--- src/rtl/bullet_engine.sv ---
`default_nettype none
// bullet_engine: one bullet per player with fire/fly/cooldown FSMs, wall and tank collision,
// saturating hit scores and an RGB bullet overlay for the current raster pixel. Revision 1.0
module bullet_engine #(
  parameter int COLOR_BITS     = 24,
  parameter int BULLET_SPEED   = 2,
  parameter int BULLET_SIZE    = 4,
  parameter int COOLDOWN_TICKS = 8,
  parameter int SCREEN_W       = 640,
  parameter int SCREEN_H       = 480
) (
  input  logic                    clk_i,
  input  logic                    reset_ni,
  input  logic                    move_tick_i,
  input  logic [3:0]              player_1_move_i,
  input  logic [3:0]              player_2_move_i,
  input  logic                    player_1_shoot_i,
  input  logic                    player_2_shoot_i,
  input  logic [9:0]              player_1_x_i,
  input  logic [9:0]              player_1_y_i,
  input  logic [9:0]              player_2_x_i,
  input  logic [9:0]              player_2_y_i,
  input  logic [9:0]              hpos_i,
  input  logic [9:0]              vpos_i,
  input  logic                    display_enable_i,
  input  logic                    cannot_walk_through_i,
  input  logic                    shoot_through_block_i,
  output logic [COLOR_BITS/3-1:0] bullet_red_o,
  output logic [COLOR_BITS/3-1:0] bullet_green_o,
  output logic [COLOR_BITS/3-1:0] bullet_blue_o,
  output logic [1:0]              bullet_active_o,
  output logic                    bullet_collide_o,
  output logic                    player_1_hit_o,
  output logic                    player_2_hit_o,
  output logic [3:0]              player_1_score_o,
  output logic [3:0]              player_2_score_o
);

  localparam int CW     = COLOR_BITS / 3;
  localparam int TANK   = 32;
  localparam int CENTER = (TANK - BULLET_SIZE) / 2;
  localparam int HIT_LO = 2;
  localparam int HIT_HI = TANK - 3;
  localparam int MAX_X  = SCREEN_W - BULLET_SIZE;
  localparam int MAX_Y  = SCREEN_H - BULLET_SIZE;
  localparam int CD_W   = (COOLDOWN_TICKS > 1) ? $clog2(COOLDOWN_TICKS) : 1;

  typedef enum logic [1:0] {
    IDLE     = 2'd0,
    FLY      = 2'd1,
    COOLDOWN = 2'd2
  } state_t;

  logic [1:0][9:0] tank_x, tank_y;
  logic [1:0][3:0] move;
  logic [1:0]      shoot;
  logic [1:0]      flying, draw, hit_evt, wall_evt;
  logic [1:0][3:0] score;
  logic [1:0]      hit_pulse;
  logic            collide_pulse;

  assign tank_x = {player_2_x_i, player_1_x_i};
  assign tank_y = {player_2_y_i, player_1_y_i};
  assign move   = {player_2_move_i, player_1_move_i};
  assign shoot  = {player_2_shoot_i, player_1_shoot_i};

  for (genvar i = 0; i < 2; i++) begin : g_bullet
    localparam int OPP = 1 - i;
    localparam logic [3:0] FACE_RST = (i == 0) ? 4'b0001 : 4'b0010;

    state_t          state, state_next;
    logic [9:0]      bx, bx_next, by, by_next;
    logic [3:0]      dir, dir_next, facing;
    logic [CD_W-1:0] cd, cd_next;
    logic [3:0]      score_r;
    logic            prev_shoot, wall, fire, in_box, scan_hit, opp_hit, leaves;
    logic            hit, wall_hit;
    logic [10:0]     bx_w, by_w, ox_w, oy_w, h_w, v_w;

    assign bx_w = {1'b0, bx};
    assign by_w = {1'b0, by};
    assign ox_w = {1'b0, tank_x[OPP]};
    assign oy_w = {1'b0, tank_y[OPP]};
    assign h_w  = {1'b0, hpos_i};
    assign v_w  = {1'b0, vpos_i};

    assign fire   = shoot[i] & ~prev_shoot;
    assign in_box = (h_w >= bx_w) && (h_w <= bx_w + 11'(BULLET_SIZE - 1)) &&
                    (v_w >= by_w) && (v_w <= by_w + 11'(BULLET_SIZE - 1));
    assign scan_hit = (state == FLY) && display_enable_i && in_box &&
                      cannot_walk_through_i && !shoot_through_block_i;
    // Opponent hitbox is the tank square shrunk by two pixels on each side.
    assign opp_hit = (bx_w + 11'(BULLET_SIZE - 1) >= ox_w + 11'(HIT_LO)) &&
                     (bx_w <= ox_w + 11'(HIT_HI)) &&
                     (by_w + 11'(BULLET_SIZE - 1) >= oy_w + 11'(HIT_LO)) &&
                     (by_w <= oy_w + 11'(HIT_HI));

    always_comb begin
      leaves = 1'b0;
      case (dir)
        4'b0001: leaves = (by_w + 11'(BULLET_SPEED)) > 11'(MAX_Y);
        4'b0010: leaves = by < 10'(BULLET_SPEED);
        4'b0100: leaves = (bx_w + 11'(BULLET_SPEED)) > 11'(MAX_X);
        4'b1000: leaves = bx < 10'(BULLET_SPEED);
        default: leaves = 1'b0;
      endcase
    end

    always_comb begin
      state_next = state;
      bx_next    = bx;
      by_next    = by;
      dir_next   = dir;
      cd_next    = cd;
      hit        = 1'b0;
      wall_hit   = 1'b0;
      case (state)
        IDLE: begin
          if (fire) begin
            bx_next    = tank_x[i] + 10'(CENTER);
            by_next    = tank_y[i] + 10'(CENTER);
            dir_next   = facing;
            state_next = FLY;
          end
        end
        FLY: begin
          if (move_tick_i) begin
            if (opp_hit) begin
              hit        = 1'b1;
              state_next = COOLDOWN;
              cd_next    = '0;
            end else if (wall) begin
              wall_hit   = 1'b1;
              state_next = COOLDOWN;
              cd_next    = '0;
            end else if (leaves) begin
              state_next = COOLDOWN;
              cd_next    = '0;
            end else begin
              case (dir)
                4'b0001: by_next = by + 10'(BULLET_SPEED);
                4'b0010: by_next = by - 10'(BULLET_SPEED);
                4'b0100: bx_next = bx + 10'(BULLET_SPEED);
                4'b1000: bx_next = bx - 10'(BULLET_SPEED);
                default: ;
              endcase
            end
          end
        end
        COOLDOWN: begin
          if (move_tick_i) begin
            if (cd == CD_W'(COOLDOWN_TICKS - 1)) begin
              state_next = IDLE;
              cd_next    = '0;
            end else begin
              cd_next = cd + 1'b1;
            end
          end
        end
        default: state_next = IDLE;
      endcase
    end

    always_ff @(posedge clk_i or negedge reset_ni) begin
      if (!reset_ni) begin
        state <= IDLE;
        bx    <= '0;
        by    <= '0;
        dir   <= FACE_RST;
        cd    <= '0;
      end else begin
        state <= state_next;
        bx    <= bx_next;
        by    <= by_next;
        dir   <= dir_next;
        cd    <= cd_next;
      end
    end

    // The previous-shoot sample resets high so a button held through reset cannot fire.
    always_ff @(posedge clk_i or negedge reset_ni) begin
      if (!reset_ni) begin
        facing     <= FACE_RST;
        prev_shoot <= 1'b1;
        wall       <= 1'b0;
        score_r    <= '0;
      end else begin
        prev_shoot <= shoot[i];
        if ($onehot(move[i])) facing <= move[i];
        if (move_tick_i) wall <= 1'b0;
        else if (scan_hit) wall <= 1'b1;
        if (hit && score_r != 4'hF) score_r <= score_r + 4'd1;
      end
    end

    assign flying[i]   = (state == FLY);
    assign draw[i]     = (state == FLY) && in_box;
    assign hit_evt[i]  = hit;
    assign wall_evt[i] = wall_hit;
    assign score[i]    = score_r;
  end

  always_ff @(posedge clk_i or negedge reset_ni) begin
    if (!reset_ni) begin
      hit_pulse     <= '0;
      collide_pulse <= 1'b0;
    end else begin
      hit_pulse     <= hit_evt;
      collide_pulse <= |wall_evt;
    end
  end

  // Bullet 1 is yellow and drawn on top of bullet 2, which is cyan.
  assign bullet_red_o   = (display_enable_i && draw[0]) ? {CW{1'b1}} : '0;
  assign bullet_green_o = (display_enable_i && (|draw)) ? {CW{1'b1}} : '0;
  assign bullet_blue_o  = (display_enable_i && !draw[0] && draw[1]) ? {CW{1'b1}} : '0;

  assign bullet_active_o  = flying;
  assign bullet_collide_o = collide_pulse;
  assign player_1_hit_o   = hit_pulse[1];
  assign player_2_hit_o   = hit_pulse[0];
  assign player_1_score_o = score[0];
  assign player_2_score_o = score[1];

endmodule
`default_nettype wire

--- config.mk ---
export PLATFORM = asap7
export DESIGN_NAME = bullet_engine
export DESIGN_NICKNAME = d
export VERILOG_FILES = /design/src/rtl/bullet_engine.sv
export SDC_FILE = /design/constraint.sdc
export NUM_CORES = 1
export LEC_CHECK = 0
export ABC_AREA = 1
export BUFFER_PORTS_ARGS = -buffer_cell BUFx3_ASAP7_75t_R
export CAP_MARGIN = 15
export CELL_PAD_IN_SITES_DETAIL_PLACEMENT = 0
export CELL_PAD_IN_SITES_GLOBAL_PLACEMENT = 2
export CORE_UTILIZATION = 36
export CORNER = WC
export DETAILED_ROUTE_END_ITERATION = 12
export PLACE_DENSITY_LB_ADDON = 0.1
export SYNTH_ARGS = -nofsm -noshare
export SYNTH_HDL_FRONTEND = slang
export SYNTH_SLANG_ARGS = --single-unit
export TNS_END_PERCENT = 10
--- constraint.sdc ---
# times in ps, capacitances in fF
create_clock -name clk_i -period 640 [get_ports clk_i]
set_input_delay 32 -clock clk_i [delete_from_list [all_inputs] [get_ports clk_i]]
set_output_delay 32 -clock clk_i [all_outputs]
set_load 10 [all_outputs]
--- asap7_excerpts/config.mk ---
# From asap7/config.mk (excerpt)
# A value set with ?= is a default, which the design's own settings replace.
export DONT_USE_CELLS          = *x1p*_ASAP7* *xp*_ASAP7*
export DONT_USE_CELLS          += SDF* ICG*
export IO_PLACER_H             ?= M4
export IO_PLACER_V             ?= M5
export PLACE_DENSITY ?= 0.60
export MIN_ROUTING_LAYER       ?= M2
export MIN_CLK_ROUTING_LAYER   ?= M4
export MAX_ROUTING_LAYER       ?= M7
--- asap7_excerpts/tech.lef ---
# From asap7/lef/asap7_tech_1x_201209.lef (excerpt)
LAYER M1
  TYPE ROUTING ;
  DIRECTION VERTICAL ;
  PITCH 0.036 ;
  WIDTH 0.018 ;
END M1
LAYER M2
  TYPE ROUTING ;
  DIRECTION HORIZONTAL ;
  WIDTH 0.018 ;
  PITCH 0.045 0.036 ;
END M2
LAYER M3
  TYPE ROUTING ;
  DIRECTION VERTICAL ;
  PITCH 0.036 ;
  WIDTH 0.018 ;
END M3
LAYER M4
  TYPE ROUTING ;
  DIRECTION HORIZONTAL ;
  PITCH 0.048 ;
  WIDTH 0.024 ;
END M4
LAYER M5
  TYPE ROUTING ;
  DIRECTION VERTICAL ;
  PITCH 0.048 ;
  WIDTH 0.024 ;
END M5
LAYER M6
  TYPE ROUTING ;
  DIRECTION HORIZONTAL ;
  PITCH 0.064 ;
  WIDTH 0.032 ;
END M6
LAYER M7
  TYPE ROUTING ;
  DIRECTION VERTICAL ;
  PITCH 0.064 ;
  WIDTH 0.032 ;
  TYPE ROUTING ;
  DIRECTION VERTICAL ;
END M7
# From asap7/lef/asap7sc7p5t_28_R_1x_220121a.lef (excerpt)
SITE asap7sc7p5t
  CLASS CORE ;
  SIZE 0.054 BY 0.270 ;
END asap7sc7p5t
--- asap7_excerpts/setRC.tcl ---
# From asap7/setRC.tcl (excerpt)
# Resistance in kohm and capacitance in fF, per um of wire. Final timing uses extracted values instead.
set_layer_rc -layer M2 -resistance 4.62311E-02 -capacitance 1.84542E-01
set_layer_rc -layer M3 -resistance 3.63251E-02 -capacitance 1.53955E-01
set_layer_rc -layer M4 -resistance 2.03083E-02 -capacitance 1.89434E-01
set_layer_rc -layer M5 -resistance 1.93005E-02 -capacitance 1.71593E-01
set_layer_rc -layer M6 -resistance 1.18619E-02 -capacitance 1.76146E-01
set_layer_rc -layer M7 -resistance 1.25311E-02 -capacitance 1.47030E-01
set_wire_rc -signal -resistance 3.23151E-02 -capacitance 1.73323E-01
set_wire_rc -clock -resistance 5.13971E-02 -capacitance 1.44549E-01
--- asap7_excerpts/cells.lib ---
/* An excerpt, not the whole library; the values are those that the flow read. Cells: for some kinds
   of gate, the type with the most instances after synthesis. It also covers part of the worst setup
   path after synthesis. Some of that path's arcs have their delay table, with only the index points
   near the path's slews and loads. Of an arc's conditions, only those that set its delay on the
   path are kept. Further tables are examples, with their first few index points only. All files
   have the units and conditions of the first. Other cells, attributes and tables are omitted. */
/* asap7/lib/NLDM/asap7sc7p5t_AO_RVT_SS_nldm_211120.lib.gz */
library (asap7sc7p5t_AO_RVT_SS_nldm_211120) {
  delay_model : table_lookup;
  capacitive_load_unit (1,ff);
  leakage_power_unit : "1pW";
  time_unit : "1ps";
  voltage_unit : "1V";
  input_threshold_pct_fall : 50;
  input_threshold_pct_rise : 50;
  nom_temperature : 100;
  nom_voltage : 0.63;
  output_threshold_pct_fall : 50;
  output_threshold_pct_rise : 50;
  slew_lower_threshold_pct_fall : 10;
  slew_lower_threshold_pct_rise : 10;
  slew_upper_threshold_pct_fall : 90;
  slew_upper_threshold_pct_rise : 90;
  operating_conditions (PVT_0P63V_100C) {
    process : 1;
    temperature : 100;
    voltage : 0.63;
  }
  lu_table_template (delay_template_7x7_x1) {
    variable_1 : input_net_transition;
    variable_2 : total_output_net_capacitance;
  }
  cell (AOI21x1_ASAP7_75t_R) {
    area : 0.11664;
    pin (Y) {
      direction : output;
      function : "(!A1 * !B) + (!A2 * !B)";
      max_capacitance : 23.04;
      timing () {
        related_pin : "A1";
        timing_sense : negative_unate;
        timing_type : combinational;
        cell_rise (delay_template_7x7_x1) {
          index_1 ("20, 40, 80");
          index_2 ("0.72, 1.44");
          values ( \
            "18.0804, 22.9073", \
            "21.5428, 27.2015", \
            "26.2221, 33.3225" \
          );
        }
      }
    }
    pin (A1) {
      direction : input;
      capacitance : 1.02945;
    }
    pin (A2) {
      direction : input;
      capacitance : 0.885352;
    }
    pin (B) {
      direction : input;
      capacitance : 1.06635;
    }
  }
}
/* asap7/lib/NLDM/asap7sc7p5t_INVBUF_RVT_SS_nldm_220122.lib.gz */
library (asap7sc7p5t_INVBUF_RVT_SS_nldm_211120) {
  lu_table_template (delay_template_7x7_x1) {
    variable_1 : input_net_transition;
    variable_2 : total_output_net_capacitance;
  }
  cell (BUFx2_ASAP7_75t_R) {
    area : 0.0729;
    pin (Y) {
      direction : output;
      function : "A";
      max_capacitance : 92.16;
      timing () {
        related_pin : "A";
        timing_sense : positive_unate;
        timing_type : combinational;
        cell_rise (delay_template_7x7_x1) {
          index_1 ("160, 320");
          index_2 ("5.76, 11.52");
          values ( \
            "76.5867, 95.437", \
            "96.8407, 115.442" \
          );
        }
      }
    }
    pin (A) {
      direction : input;
      capacitance : 0.5065;
    }
  }
  cell (INVx1_ASAP7_75t_R) {
    area : 0.04374;
    leakage_power () {
      value : 707.158;
    }
    pin (Y) {
      direction : output;
      function : "!A";
      max_capacitance : 46.08;
    }
    pin (A) {
      direction : input;
      capacitance : 0.578766;
    }
  }
}
/* asap7/lib/NLDM/asap7sc7p5t_OA_RVT_SS_nldm_211120.lib.gz */
library (asap7sc7p5t_OA_RVT_SS_nldm_211120) {
  cell (OAI21x1_ASAP7_75t_R) {
    area : 0.11664;
    leakage_power () {
      value : 1909.21;
    }
    pin (Y) {
      direction : output;
      function : "(!A1 * !A2) + (!B)";
      max_capacitance : 46.08;
    }
    pin (A1) {
      direction : input;
      capacitance : 1.02824;
    }
    pin (A2) {
      direction : input;
      capacitance : 0.874367;
    }
    pin (B) {
      direction : input;
      capacitance : 1.16756;
    }
  }
}
/* asap7/lib/NLDM/asap7sc7p5t_SIMPLE_RVT_SS_nldm_211120.lib.gz */
library (asap7sc7p5t_SIMPLE_RVT_SS_nldm_211120) {
  lu_table_template (delay_template_7x7_x1) {
    variable_1 : input_net_transition;
    variable_2 : total_output_net_capacitance;
  }
  power_lut_template (power_template_7x7_x1) {
    variable_1 : input_transition_time;
    variable_2 : total_output_net_capacitance;
  }
  cell (NAND2x1_ASAP7_75t_R) {
    area : 0.08748;
    leakage_power () {
      value : 1019.9;
    }
    pin (Y) {
      direction : output;
      function : "(!A) + (!B)";
      max_capacitance : 46.08;
      internal_power () {
        related_pin : "B";
        rise_power (power_template_7x7_x1) {
          index_1 ("5, 10, 20");
          index_2 ("0.72, 1.44, 2.88");
          values ( \
            "0.154834, 0.159677, 0.1632", \
            "0.148475, 0.154539, 0.158739", \
            "0.143537, 0.146808, 0.152931" \
          );
        }
      }
    }
    pin (A) {
      direction : input;
      capacitance : 0.924899;
    }
    pin (B) {
      direction : input;
      capacitance : 0.924444;
    }
  }
  cell (NOR2x1_ASAP7_75t_R) {
    area : 0.08748;
    leakage_power () {
      value : 1352.53;
    }
    pin (Y) {
      direction : output;
      function : "(!A * !B)";
      max_capacitance : 46.08;
    }
    pin (A) {
      direction : input;
      capacitance : 0.940205;
    }
    pin (B) {
      direction : input;
      capacitance : 0.955654;
    }
  }
  cell (OR2x2_ASAP7_75t_R) {
    area : 0.08748;
    pin (Y) {
      direction : output;
      function : "(A) + (B)";
      max_capacitance : 92.16;
      timing () {
        related_pin : "B";
        timing_sense : positive_unate;
        timing_type : combinational;
        cell_fall (delay_template_7x7_x1) {
          index_1 ("5, 10, 20");
          index_2 ("1.44, 2.88");
          values ( \
            "34.7275, 39.9326", \
            "35.9717, 41.1937", \
            "38.7949, 44.0292" \
          );
        }
      }
    }
    pin (A) {
      direction : input;
      capacitance : 0.473034;
    }
    pin (B) {
      direction : input;
      capacitance : 0.486821;
    }
  }
  cell (XOR2x2_ASAP7_75t_R) {
    area : 0.16038;
    leakage_power () {
      value : 3291.53;
    }
    pin (Y) {
      direction : output;
      function : "(A * !B) + (!A * B)";
      max_capacitance : 92.16;
      timing () {
        related_pin : "A";
        timing_sense : negative_unate;
        timing_type : combinational;
        when : "B";
        cell_fall (delay_template_7x7_x1) {
          index_1 ("10, 20, 40");
          index_2 ("1.44, 2.88");
          values ( \
            "40.4093, 44.889", \
            "43.435, 47.949", \
            "48.8812, 53.4077" \
          );
        }
      }
      internal_power () {
        related_pin : "B";
        when : "!A";
        rise_power (power_template_7x7_x1) {
          index_1 ("5, 10");
          index_2 ("1.44, 2.88");
          values ( \
            "0.156537, 0.161325", \
            "0.155576, 0.160171" \
          );
        }
      }
    }
    pin (A) {
      direction : input;
      capacitance : 0.847255;
    }
    pin (B) {
      direction : input;
      capacitance : 0.901156;
    }
  }
}
# Word-level counts from Yosys, hierarchy flattened
# Index checks and enable logic that the tools add are counted.
# Widths: inputs -> output; s select.
totals:
  regBits: 81
  in_bits: 76
op_classes:
  n_addsub: 38
  n_lt_le_gt_ge: 24
  eq_ne: 38
  muxes: 81
  bitwise_logic: 4
  reduce_logical: 50
op_table:
  columns: ["op", "count"]
  rows:
  - ["$mux 10", 20]
  - ["$pmux 10 s2", 8]
  - ["$add 10x2->11 const B", 12]
  - ["$le 10x11->1", 8]
  - ["$add 10x5->11 const B", 4]
  - ["$ge 11x11->1", 4]
  - ["$add 10x2->10 const B", 4]
  - ["$add 10x4->10 const B", 4]
  - ["$ge 10x10->1", 4]
  - ["$lt 10x2->1 const B", 4]
  - ["$sub 10x2->10 const B", 4]
  - ["$mux 3", 12]
  - ["$logic_and 1x1->1", 28]
  - ["$mux 2", 14]
  - ["$ne 2x2->1 const B", 14]
  - ["$reduce_and 7->1", 4]
  - ["$mux 8", 3]
  - ["$gt 11x10->1 const B", 2]
  - ["$gt 11x9->1 const B", 2]
  - ["$mux 1", 18]
  - ["$ne 3x1->1 const B", 4]
  - ["$pmux 2 s3", 2]
  - ["$pmux 3 s2", 2]
  - ["$reduce_bool 2->1", 6]
  - ["other kinds (23)", 48]

# Longest topological paths before layout
logic_depth:
  depth_word: 10
  ltp_mapped: 18

# Least setup slack after synthesis
# OpenSTA, ideal clock, no wires.
synth_path:
  kind: "reg-to-output"
  start: "register g_bullet[0].by[1]"
  end: "output bullet_green_o[1]"
  t_arrival_ps: 703.7
  path_slack_ps: -95.7
  stages_incl_launch_ff: 16
  path_buffers: 2
  cell_sequence: "DFFASRHQNx1 BUFx2 AOI21x1 INVx1 NAND2x1 XOR2x2 OR2x2 OR3x1 NOR2x1 AOI21x1 OAI21x1 AOI21x1 NOR2x1 NAND2x1 NAND2x1 BUFx2"
synth_via:
  elab_chain_cells: 7
  elab_cells_between_ends: 9
synth_rtl:
  columns: ["element", "line", "text"]
  rows:
  - ["start, declared", "72", "logic [9:0] bx, bx_next, by, by_next;"]
  - ["start signal, assigned", "174", "by <= by_next;"]
  - ["$add 10x2->11 or $ge 10x10->1 (tied branches)", "89", "(v_w >= by_w) && (v_w <= by_w + 11'(BULLET_SIZE - 1));"]
  - ["$le 10x11->1 or $logic_and 1x1->1 (tied branches)", "89, 88", null]
  - ["$logic_and 1x1->1 (*)", "89", null]
  - ["$logic_and 1x1->1 (*)", "197", "assign draw[i] = (state == FLY) && in_box;"]
  - ["$reduce_or 2->1 (*)", "215", "assign bullet_green_o = (display_enable_i && (|draw)) ? {CW{1'b1}} : '0;"]
  - ["$logic_and 1x1->1 (*)", "215", null]
  - ["$mux 8 (*)", "215", null]
  - ["end, declared", "29", "output logic [COLOR_BITS/3-1:0] bullet_green_o,"]
# Mark *: on every way between the ends. The rest lies on a longest branch, timed or not.

# Worst setup path after layout
layout_path:
  start: "register g_bullet[0].by[1]"
  end: "output bullet_blue_o[6]"
layout_via:
  elab_chain_cells: 8
  elab_cells_between_ends: 10
layout_rtl:
  columns: ["element", "line", "text"]
  rows:
  - ["$add 10x2->11 or $ge 10x10->1 (tied branches)", "89", null]
  - ["$le 10x11->1 or $logic_and 1x1->1 (tied branches)", "89, 88", null]
  - ["$logic_and 1x1->1 (*)", "89", null]
  - ["$logic_and 1x1->1 (*)", "197", null]
  - ["$logic_not 1->1 (*)", "216", "assign bullet_blue_o = (display_enable_i && !draw[0] && draw[1]) ? {CW{1'b1}} : '0;"]
  - ["$logic_and 1x1->1 (*) (2 in a row)", "216", null]
  - ["$mux 8 (*)", "216", null]
  - ["end, declared", "30", "output logic [COLOR_BITS/3-1:0] bullet_blue_o,"]
# Marked as above.

# Cells and area after synthesis, for the excerpt's cell types
synth_cells_by_type:
  columns: ["cell_type", "count", "area_um2"]
  rows:
  - ["NAND2x1", 295, 25.807]
  - ["NOR2x1", 220, 19.246]
  - ["INVx1", 220, 9.623]
  - ["OAI21x1", 155, 18.079]
  - ["XOR2x2", 121, 19.406]
  - ["AOI21x1", 113, 13.180]
  - ["BUFx2", 70, 5.103]
  - ["OR2x2", 20, 1.750]
  - ["other types (31)", 631, 92.379]
  - ["total", 1845, 204.572]

# Slew, load and delay along the worst setup path after synthesis
# OpenSTA, ideal clock, no wires.
synth_path_start:
  kind: "reg-to-output"
  launch_clk_at_ps: 0.0
synth_arcs:
  columns: ["cell_type", "pins", "edge_in_out", "input_transition_ps", "fanout", "output_load_fF", "arc_delay_ps", "out_arrival_ps"]
  rows:
  - ["DFFASRHQNx1", "CLK -> QN", "rise -> fall", 0.0, 4, 2.92, 102.3, 102.3]
  - ["BUFx2", "A -> Y", "fall -> fall", 60.5, 10, 8.02, 64.2, 166.5]
  - ["AOI21x1", "A1 -> Y", "fall -> rise", 47.3, 2, 1.36, 27.7, 194.2]
  - ["INVx1", "A -> Y", "rise -> fall", 39.2, 4, 3.57, 35.0, 229.1]
  - ["NAND2x1", "B -> Y", "fall -> rise", 42.3, 1, 0.78, 24.1, 253.2]
  - ["XOR2x2", "A -> Y", "rise -> fall", 30.5, 1, 0.49, 43.3, 296.5]
  - ["OR2x2", "B -> Y", "fall -> fall", 14.9, 2, 1.43, 37.3, 333.8]
  - ["OR3x1", "A -> Y", "fall -> fall", 17.6, 1, 0.95, 44.5, 378.3]
  - ["NOR2x1", "B -> Y", "fall -> rise", 21.2, 1, 0.89, 17.9, 396.2]
  - ["AOI21x1", "A2 -> Y", "rise -> fall", 22.3, 1, 1.17, 17.3, 413.5]
  - ["OAI21x1", "B -> Y", "fall -> rise", 21.4, 1, 0.89, 14.1, 427.6]
  - ["AOI21x1", "A2 -> Y", "rise -> fall", 26.3, 1, 0.94, 17.0, 444.6]
  - ["NOR2x1", "A -> Y", "fall -> rise", 27.1, 3, 3.04, 35.3, 479.9]
  - ["NAND2x1", "B -> Y", "rise -> fall", 50.4, 2, 1.50, 24.8, 504.7]
  - ["NAND2x1", "B -> Y", "fall -> rise", 27.9, 8, 13.55, 103.2, 607.9]
  - ["BUFx2", "A -> Y", "rise -> rise", 202.4, 1, 10.00, 95.8, 703.7]
synth_capture:
  t_arrival_ps: 703.7
  required_time_ps: 608.0
  path_slack_ps: -95.7

==> results.txt <==
Status: finished with violations
Failing checks: negative setup slack
Clk_skew: 6.14 ps
Top cell type by total area after synthesis: DFFASRHQNx1
YS warnings: 1
Syn Area/Cell: 0.111 µm²
Port Buffers: 112
Critical path launch point type: flop
Multi-input combinational cell area: 156 µm²
Final ANT Viol Nets: 0
Worst-skew pair later-pin latency: 84 ps
CTS tree: done
Die ar.: 668 µm²
DP Worst Slack: -19.7 ps
WL/cell: 2.34 µm
Vias in the first global route: 15100
Worst min path class: in -> async
Synthesis-to-layout area growth: 16.0%
Total Routing Usage GR: 9.96%
Top cell type's share of synthesized area: 15.0%
Max Fanout on Critical Path: 8
DIE WIDTH: 25.8 µm
Synth Flop Type: DFFASRHQNx1
Period utilization: 114%
Vias per cell: 7.00
Row cnt: 87
Setup violators final: 62
DR iter-0 viols: 259
Chip height: 25.8 µm
Fin crit period: 730 ps
Routability Congestion: 0.586
RSZ-0062 raised after global routing: true
Top-count cell post-synth: NAND2x1
Htree depth: 3
Slew HR: 47.7%
Nets@finish: 2247
CP Data Arrival Time: 698 ps
Starting Density: 36.7%
R2R Setup Slk: -18 ps
Worst r2r dst: g_bullet[0].bx[2]
PnR worst setup slack: -90.4 ps
Clock sinks: 81
FMAX: 1370 MHz
CP top delay family: buffers and inverters
Final Hold Fails: 0
Lkg Pwr: 2530 nW
Slew Limit Fails: 0
Slew @ Worst Pin: 167 ps
CTS Buf Count: 9
Post-synth ARST share: 100%
FF/Latch Area: 30.7 µm²
Fraction of layout cells with a size suffix above 1: 33.1%
Worst Hold Margin: 4.09 ps
Placed Area: 230 µm²
Filler cells: 3159
CP peak stage delay: 122 ps
Reg2reg start: g_bullet[0].by[1]
Post-layout instance area: 237 µm²
Number of synthesized register bits: 81
CP endpoint kind: output port
Crit path buf inv count: 3
Most frequent cells after synthesis: NAND2x1 (295), INVx1 (220), NOR2x1 (220)
Most common cell on crit path: AOI21x1
# DRC: 0
Total gr overflow: 0
R2R depth: 18
Critical-path cell list: BUFx6f, AOI21x1, XOR2x2, XOR2x2, AOI21x1, NAND2x1, NOR2x1, AOI21x1, OAI21x1, AOI21x1, NOR2x2, BUFx3, NOR2x2, BUFx6f
Setup CP Type: reg -> out
# IOs: 113
Distinct cells, synth: 39
Max Cap Viol: 0
Max clock buf depth: 2
Synth Instances: 1845
Largest net degree at the start of global routing: 33
Hpwl dp: 4.66 mm
Mapped Area: 205 µm²
Final wirelength: 5.50 mm
DRT Pass-1 Iters: 5
Pwr per Cell Area: 6760 nW/µm²
Antenna Cells: 0
Peak VDD IR: 1670 µV
Seq/Total Area, Yosys: 15.0%
Area of the core: 558 µm²
Clk root buf: BUFx8
Slowest cell on crit path: DFFASRHQNx1
Top cells by area, synth: DFFASRHQNx1 (15%), NAND2x1 (13%), XOR2x2 (9.5%)
Worst EP required: 608 ps
CTS clock-pin slew for the worst setup and hold paths: 29 ps
DR vias: 16400
First-pass GRT wire length: 8.32 mm
[through the flow]
stage / total power [mW] / setup TNS (ps) / std cells / util (%)
4_1_cts: 1.61 / -2555 / 2347 / 42.4
3_3_place_gp: 1.48 / -402 / 2288 / 41.2
5_1_grt: 1.68 / -4267 / 2349 / 42.5
2_1_floorplan: 1.26 / -371 / 1925 / -
3_5_place_dp: 1.48 / -452 / 2288 / 41.2
6_report: 1.61 / -2335 / 2349 / 42.5
[cell type report]
cell class | instances | area share [%]
multi-input combinational | 1420 | 65.6
sequential | 81 | 12.9
timing repair buffer | 343 | 12.4
inverter | 234 | 4.45
tap | 174 | 2.14
tie | 81 | 1.49
clock buffer | 11 | 0.768
clock inverter | 5 | 0.203
[report_power, final]
group	total (mW)	switching, mW	internal, mW	leakage [nW]
sequential	0.216	0.0462	0.170	181
clock	0.0972	0.0508	0.0463	42.1
combinational	1.29	0.723	0.566	2310
[logic make-up (layout without fill, tap and decap cells)]
| kind of cell | Yosys count | count (layout) | synth area share (%) |
|---|---|---|---|
| other | 1 | 81 | 0.0214 |
| adder cells (fa/ha/maj) | 17 | 17 | 1.13 |
| AO/OA/AOI/OAI | 481 | 481 | 26.4 |
| XOR/XNOR | 135 | 135 | 10.6 |
| flip-flops | 81 | 81 | 15.0 |
| AND/OR/NAND/NOR | 787 | 787 | 37.4 |
| buffers and inverters | 343 | 593 | 9.51 |
[worst max path at each step]
stage | from | to | cells after the start
after floorplan | g_bullet[0].by[1] | bullet_green_o[1] | 15
after global placement | g_bullet[1].bx[0] | bullet_blue_o[7] | 13
after detailed placement | g_bullet[1].bx[0] | bullet_blue_o[3] | 13
after CTS | g_bullet[0].by[1] | bullet_green_o[6] | 15
after global routing | g_bullet[0].by[1] | bullet_blue_o[3] | 14
final | g_bullet[0].by[1] | bullet_blue_o[6] | 14
[layer usage]
| layer | wire, µm | GRT usage, % | vias up |
|---|---|---|---|
| M6 | 0 | 0 | 0 |
| M7 | 0 | 0 | - |
| M4 | 285 | 1.56 | 98 |
| M3 | 2670 | 19.9 | 590 |
| M5 | 116 | 1.76 | 0 |
| M1 | - | - | 6497 |
| M2 | 2430 | 25.1 | 9256 |
[placed cells by master, fill, tap and decap left out, drive strengths merged, types with 52 or more instances in the layout]
cell,count
AND2,70
AND3,63
AO21,103
AOI21,113
BUF,354
DFFASRHQN,81
INV,239
NAND2,317
NAND3,52
NOR2,226
OAI21,155
TIEHI,81
XOR2,121
[worst reg2reg max path, delay by kind of cell (launching register included)]
family | cells | stage delay [ps]
AOI/OAI and AO/OA | 7 | 166
DFF | 1 | 117
buffers and inverters | 4 | 146
and+or+nand+nor | 6 | 141
xor gates and xnor gates | 1 | 57
[state kept, by name, indices dropped and copies added (netlist names)]
signal and count:
player_2_score_o 4, g_bullet.by 20, g_bullet.facing 8, g_bullet.state 4, g_bullet.wall 2, g_bullet.prev_shoot 2, g_bullet.bx 20, g_bullet.cd 6
g_bullet.dir 8, player_1_score_o 4, hit_pulse 2, bullet_collide_o 1
[repair_timing]
item / CTS / global route
hold buffers: 24 / 0
resized for setup: 37 / 18
hold endpoints to repair: 44 / 0
endpoints found under the setup margin: 61 / 74
setup buffers: 19 / 2
pin swaps: 18 / 8
No activity file was read; power rests on OpenSTA's default activity.
